`src/rtl/alu_pkg.sv`:
```
// mc_alu shared types: op codes, FSM states, flag bundle.
package alu_pkg;

  typedef enum logic [3:0] {
    OP_PASSB = 4'b0000,
    OP_ADD   = 4'b0010,
    OP_SUB   = 4'b0011,
    OP_AND   = 4'b0100,
    OP_OR    = 4'b0101,
    OP_XOR   = 4'b0110,
    OP_MUL   = 4'b1000,
    OP_LSL   = 4'b1001,
    OP_LSR   = 4'b1010
  } alu_op_e;

  typedef enum logic {
    IDLE = 1'b0,
    MUL  = 1'b1
  } mc_alu_state_e;

  typedef struct packed {
    logic zero;
    logic negative;
    logic overflow;
    logic carry_out;
  } alu_flags_t;

endpackage

```
`src/rtl/alu_iter_mul.sv`:
```
// Iterative shift-add unsigned multiplier, one multiplier bit per cycle.
// done pulses on the last iteration with product carrying that iteration's sum.
module alu_iter_mul #(
  parameter int WIDTH = 64
) (
  input  logic               clk,
  input  logic               reset_n,
  input  logic               start,
  input  logic               abort,
  input  logic [WIDTH-1:0]   a,
  input  logic [WIDTH-1:0]   b,
  output logic               done,
  output logic [2*WIDTH-1:0] product
);

  localparam int CW = $clog2(WIDTH) + 1;

  logic [CW-1:0]      cnt_q, cnt_d;
  logic [2*WIDTH-1:0] acc_q, acc_d;
  logic [2*WIDTH-1:0] mcand_q, mcand_d;
  logic [WIDTH-1:0]   mplier_q, mplier_d;
  logic [2*WIDTH-1:0] addend;
  logic [2*WIDTH-1:0] sum;

  always_comb begin
    addend   = mplier_q[0] ? mcand_q : '0;
    sum      = acc_q + addend;
    done     = (cnt_q == CW'(1));
    product  = sum;
    cnt_d    = cnt_q;
    acc_d    = acc_q;
    mcand_d  = mcand_q;
    mplier_d = mplier_q;
    if (abort) begin
      cnt_d = '0;
    end else if (start) begin
      cnt_d    = CW'(WIDTH);
      acc_d    = '0;
      mcand_d  = {{WIDTH{1'b0}}, a};
      mplier_d = b;
    end else if (cnt_q != '0) begin
      cnt_d    = cnt_q - CW'(1);
      acc_d    = sum;
      mcand_d  = mcand_q << 1;
      mplier_d = mplier_q >> 1;
    end
  end

  always_ff @(posedge clk or negedge reset_n) begin
    if (!reset_n) begin
      cnt_q    <= '0;
      acc_q    <= '0;
      mcand_q  <= '0;
      mplier_q <= '0;
    end else begin
      cnt_q    <= cnt_d;
      acc_q    <= acc_d;
      mcand_q  <= mcand_d;
      mplier_q <= mplier_d;
    end
  end

endmodule

```
`src/rtl/mc_alu.sv`:
```
// Multi-cycle EX-stage ALU: single-cycle core plus iterative MUL,
// registered result/flags behind a valid/ready handshake.
module mc_alu
  import alu_pkg::*;
#(
  parameter int WIDTH = 64
) (
  input  logic             clk,
  input  logic             reset_n,
  input  logic             in_valid,
  output logic             in_ready,
  input  logic [3:0]       op,
  input  logic [WIDTH-1:0] a,
  input  logic [WIDTH-1:0] b,
  input  logic             flush,
  output logic             out_valid,
  input  logic             out_ready,
  output logic [WIDTH-1:0] result,
  output logic             zero,
  output logic             negative,
  output logic             overflow,
  output logic             carry_out
);

  localparam int SHW = $clog2(WIDTH);

  mc_alu_state_e    state_q, state_d;
  logic             out_valid_q, out_valid_d;
  logic [WIDTH-1:0] res_q, res_d;
  alu_flags_t       flags_q, flags_d;

  logic [WIDTH:0]     add_w, sub_w;
  logic [SHW-1:0]     shamt;
  logic [WIDTH-1:0]   core_res;
  alu_flags_t         core_flags;
  logic               accept;
  logic               mul_start;
  logic               mul_done;
  logic [2*WIDTH-1:0] mul_prod;

  always_comb begin
    add_w = {1'b0, a} + {1'b0, b};
    sub_w = {1'b0, a} + {1'b0, ~b} + {{WIDTH{1'b0}}, 1'b1};
    shamt = b[SHW-1:0];
    core_res   = '0;
    core_flags = '0;
    unique case (op)
      OP_PASSB: core_res = b;
      OP_ADD: begin
        core_res = add_w[WIDTH-1:0];
        core_flags.carry_out = add_w[WIDTH];
        // carry into MSB recovered from the MSB sum bit
        core_flags.overflow = a[WIDTH-1] ^ b[WIDTH-1]
                            ^ add_w[WIDTH-1] ^ add_w[WIDTH];
      end
      OP_SUB: begin
        core_res = sub_w[WIDTH-1:0];
        core_flags.carry_out = sub_w[WIDTH];
        core_flags.overflow = a[WIDTH-1] ^ ~b[WIDTH-1]
                            ^ sub_w[WIDTH-1] ^ sub_w[WIDTH];
      end
      OP_AND:  core_res = a & b;
      OP_OR:   core_res = a | b;
      OP_XOR:  core_res = a ^ b;
      OP_LSL:  core_res = a << shamt;
      OP_LSR:  core_res = a >> shamt;
      default: core_res = '0;
    endcase
    core_flags.zero     = (core_res == '0);
    core_flags.negative = core_res[WIDTH-1];
  end

  assign in_ready = (state_q == IDLE)
                 && (!out_valid_q || out_ready);
  assign accept   = in_valid && in_ready && !flush;
  assign mul_start = accept && (op == OP_MUL);

  alu_iter_mul #(.WIDTH(WIDTH)) u_mul (
    .clk     (clk),
    .reset_n (reset_n),
    .start   (mul_start),
    .abort   (flush),
    .a       (a),
    .b       (b),
    .done    (mul_done),
    .product (mul_prod)
  );

  always_comb begin
    state_d     = state_q;
    out_valid_d = out_valid_q && !out_ready;
    res_d       = res_q;
    flags_d     = flags_q;
    if (flush) begin
      state_d     = IDLE;
      out_valid_d = 1'b0;
    end else begin
      unique case (state_q)
        IDLE: begin
          if (mul_start) begin
            state_d = MUL;
          end else if (accept) begin
            res_d       = core_res;
            flags_d     = core_flags;
            out_valid_d = 1'b1;
          end
        end
        MUL: begin
          if (mul_done) begin
            res_d              = mul_prod[WIDTH-1:0];
            flags_d.zero       = (mul_prod[WIDTH-1:0] == '0);
            flags_d.negative   = mul_prod[WIDTH-1];
            flags_d.overflow   = 1'b0;
            flags_d.carry_out  = |mul_prod[2*WIDTH-1:WIDTH];
            out_valid_d        = 1'b1;
            state_d            = IDLE;
          end
        end
        default: state_d = IDLE;
      endcase
    end
  end

  always_ff @(posedge clk or negedge reset_n) begin
    if (!reset_n) begin
      state_q     <= IDLE;
      out_valid_q <= 1'b0;
      res_q       <= '0;
      flags_q     <= '0;
    end else begin
      state_q     <= state_d;
      out_valid_q <= out_valid_d;
      res_q       <= res_d;
      flags_q     <= flags_d;
    end
  end

  assign out_valid = out_valid_q;
  assign result    = res_q;
  assign zero      = flags_q.zero;
  assign negative  = flags_q.negative;
  assign overflow  = flags_q.overflow;
  assign carry_out = flags_q.carry_out;

endmodule

```
`config.mk`:
```
export PLATFORM = asap7
export DESIGN_NAME = mc_alu
export DESIGN_NICKNAME = d
export VERILOG_FILES = /design/src/rtl/alu_pkg.sv /design/src/rtl/alu_iter_mul.sv /design/src/rtl/mc_alu.sv
export SDC_FILE = /design/constraint.sdc
export NUM_CORES = 2
export LEC_CHECK = 0
export BUFFER_PORTS_ARGS = -buffer_cell BUFx2_ASAP7_75t_R
export CAP_MARGIN = 10
export CORE_MARGIN = 2
export CORE_UTILIZATION = 60
export CORNER = BC
export DETAILED_ROUTE_END_ITERATION = 8
export GPL_TIMING_DRIVEN = 0
export HOLD_SLACK_MARGIN = 3.0
export MAX_ROUTING_LAYER = M5
export PLACE_DENSITY = 0.79
export SETUP_SLACK_MARGIN = 20.0
export SYNTH_ARGS = -nofsm -noshare
export SYNTH_HDL_FRONTEND = slang
export SYNTH_SLANG_ARGS = --single-unit
```
`constraint.sdc`:
```
# times in ps, capacitances in fF
create_clock -name clk -period 1750 [get_ports clk]
set_input_delay 262.5 -clock clk [delete_from_list [all_inputs] [get_ports clk]]
set_output_delay 262.5 -clock clk [all_outputs]
set_load 10 [all_outputs]
```
==> results.txt <==
Clk network pwr share = 8.0%
Clock latency on the worst-skew pair = 85 ps
Area after DPL = 952 um^2
Share of cells above drive strength 1 = 44.6%
Crit share post-route = 45.4%
MaxCap Viol Count = 0
P_leak = 633 nW
Clock transition at path regs = 16 ps
Startpoint type of the worst setup path = input port
I/O pins = 207
Worst hold path type = flop to flop
Register bit total from synthesis = 396
Clk sinks = 396
Slowest-stage cell, CP = OR5x1
Compound-Gate Fraction of Synth Area = 35.2%
Row count = 143
Post-layout minimum cycle time = 794 ps
Status = complete, no violations
Power share of the sequential group = 13.2%
Die ar. = 1850 um^2
GP Congestion = 0.936
Detailed Routing Iterations Pass 1 = 5
Worst-path fanout max = 10
Finished Cell Area = 964 um^2
Post-synthesis simple-gate area fraction = 26.0%
CP required = 1815 ps
Final Hold Viols = 0
Pwr Density = 3880 nW/um^2
NetSw = 1.78 mW
Relative slew slack = 1.41%
Number of global-route vias before repair = 75700
Area delta synth->final = 5.52%
TritonCTS clock tree = done
CP max stage delay = 38 ps
Max Clock Freq = 1260 MHz
CP Capture Type = flop
Drt drc = 0
Worst path bufs/invs = 6
Worst hold path cell count = 1
Setup bufs post-CTS = 0
Sw Ratio = 47.6%
Seq/Total Area, Yosys = 16.4%
CP most frequent cell = OR4x1
Final max-slew violation count = 0
Most frequent cells in the layout = BUFx2 (883), AO21x1 (747), INVx1 (599), OA21x2 (554), OA211x2 (538)
ANT nets after route = 0
CP Class = input port to flop
Routed length per instance = 4.35 um
Synth Flop Type = DFFASRHQNx1
Commonest non-fill, non-tap cell in the layout = BUFx2
DP HPWL = 31900 um
Setup TNS = 0 ps
R2r setup slk = 1111 ps
Synth Cell Area = 913 um^2
Yosys warning total = 1
Remaining global-route overflow = 0
Fin nets = 8677
Die Ht = 43.0 um
Worst slew pin tran = 315 ps
First-pass GRT wire length = 52100 um
Post-synth ARST share = 100%
Placed insts = 8869
Peak supply drop = 1980 uV
Largest net degree at the start of global routing = 115
Via density = 10.4
CP top delay family = simple AND/OR/NAND/NOR gates
Combinational fraction of design power = 78.8%
PostCTS Resize Cnt = 0
CTS Hold Bufs = 0
Tot Pwr = 3.74 mW
Clock buffer depth = 3
Final setup viols = 0
Root Driver = BUFx8
Gr usage total = 30.7%
CTS Buf Count = 25
Fin cells = 8915
Avg Inst Size Synth = 0.114 um^2
Crit path cell chain = BUFx2 > BUFx4f > BUFx3 > BUFx2 > BUFx2 > BUFx2 > AND2x2 > FAx1 > MAJx2 > OA211x2 > OR2x2 > XNOR2x2 > AO22x1 > OR4x1 > OR4x1 > OR4x1 > OR5x1 > OR5x1 > OR4x1 > OR4x1 > OR4x1 > OAI21x1
Xor and xnor area share after synthesis = 9.77%
CP Depth = 22
Cells after Synth = 7978
Die W = 43.0 um
Largest family of logic cells by synthesized area = compound AO/OA/AOI/OAI gates
Adder-cell share of the synthesized area = 3.32%
Initial core utilization = 60.8%
Skew final = 13.6 ps
Reg2reg path depth = 18
CORE AREA = 1500 um^2
H-tree level count = 1
Post-synth cell types = 46
Crit path arrival time = 859 ps
RSZ-0062 raised after global routing = no
Via count = 93000
Port bufs = 134
Routed wire length = 38800 um
Starting DRC count in detailed routing = 3429
N_diodes = 0
Internal power = 1.96 mW
Layout Utilization = 64.1%
-- cell families after synthesis --
| family | after synthesis |
|---|---|
| flip-flops | 396 |
| AND/OR/NAND/NOR | 2587 |
| adder cells (fa/ha/maj) | 230 |
| XOR/XNOR | 556 |
| other | 1 |
| AO/OA/AOI/OAI | 2824 |
| buffers and inverters | 1384 |
-- routing by layer --
layer / vias to the layer above / wire [um] / track usage [%]
M1: 29800 / - / -
M2: 48400 / 9540 / 44.1
M3: 12300 / 18200 / 48.6
M4: 2524 / 6580 / 7.66
M5: 0 / 4490 / 15.4
M6: 0 / 0 / -
M7: - / 0 / -
-- per-stage QoR --
| stage | worst slack, ps | hold slack (ps) |
|---|---|---|
| after global placement | 890 | 39.4 |
| after detailed placement | 890 | 39.4 |
| after floorplan | 982 | 36.9 |
| final | 956 | 39.7 |
| after global routing | 955 | 40.6 |
| after CTS | 974 | 39.8 |
-- sequential cells by signal (all words and copies together) (netlist names) --
register	flops
u_mul.acc_q	128
u_mul.mcand_q	128
result	64
u_mul.mplier_q	64
u_mul.cnt_q	7
carry_out	1
out_valid	1
overflow	1
state_q	1
zero	1
-- worst register-to-register path: cells and delay by family (launching register included) --
family                 cells  stage delay [ps]
buffers and inverters     12              452
XOR/XNOR                   2               54
AND/OR/NAND/NOR            3               56
AO/OA/AOI/OAI              1               19
flip-flops                 1               43
-- cell type report --
type / instances / area [um^2]
Inverter: 599 / 26.2
Fill cell: 8541 / 540
Timing Repair Buffer: 138 / 11.3
Multi-Input combinational cell: 6197 / 678
Clock buffer: 36 / 9.43
Sequential cell: 396 / 150
Clock inverter: 10 / 2.03
Buffer: 785 / 58.6
Tap cell: 358 / 10.4
Tie cell: 396 / 17.3
-- Yosys cell counts, drive strengths merged (9+ instances only) --
master / count / area share (%)
AO221: 61 / 0.97
OA21: 554 / 6.2
OR4: 198 / 2.2
INV: 599 / 2.9
AOI21: 235 / 3.0
AND2: 347 / 3.3
OA33: 9 / 0.14
AO22: 39 / 0.56
OAI22: 61 / 0.97
DFFASRHQN: 396 / 16
XOR2: 73 / 1.3
NAND3: 18 / 0.32
AOI211: 42 / 0.80
AO33: 62 / 0.99
MAJ: 228 / 3.3
NAND2: 418 / 4.0
OAI21: 112 / 1.4
OA22: 51 / 0.81
AO211: 27 / 0.69
OA222: 33 / 0.63
AO32: 177 / 2.3
OA211: 538 / 6.9
AO31: 18 / 0.46
OA31: 15 / 0.36
OR5: 139 / 1.8
OR2: 398 / 3.8
OR3: 421 / 4.0
AOI22: 15 / 0.24
AOI221: 17 / 0.38
XNOR2: 483 / 8.5
AND5: 9 / 0.11
NOR3: 11 / 0.19
AND3: 222 / 2.1
NOR2: 275 / 2.6
AND4: 131 / 1.5
AO21: 747 / 7.2
BUF: 785 / 6.4
-- power by group through the flow --
stage / Combinational [mW] / Sequential (mW) / Clock (mW)
floorplan: 2.40 / 0.493 / 0
global placement: 2.84 / 0.506 / 0
detailed placement: 2.86 / 0.500 / 0
CTS: 2.87 / 0.493 / 0.298
global route: 2.98 / 0.498 / 0.308
finish: 2.95 / 0.494 / 0.299
-- final timing paths --
| kind | start | to |
|---|---|---|
| setup / recovery | b[0] | zero$_DFFE_PN0P_ |
| hold / removal | result[23]$_DFFE_PN0P_ | result[23]$_DFFE_PN0P_ |
| setup reg to reg | u_mul.mplier_q[0]$_DFFE_PN0P_ | carry_out$_DFFE_PN0P_ |
| hold reg to reg | result[23]$_DFFE_PN0P_ | result[23]$_DFFE_PN0P_ |
| max in group asynchronous | reset_n | u_mul.cnt_q[6]$_DFFE_PN0P_ |
| min in group asynchronous | reset_n | u_mul.acc_q[66]$_DFFE_PN0P_ |
Note: power is estimated with default switching activity, not from simulation.
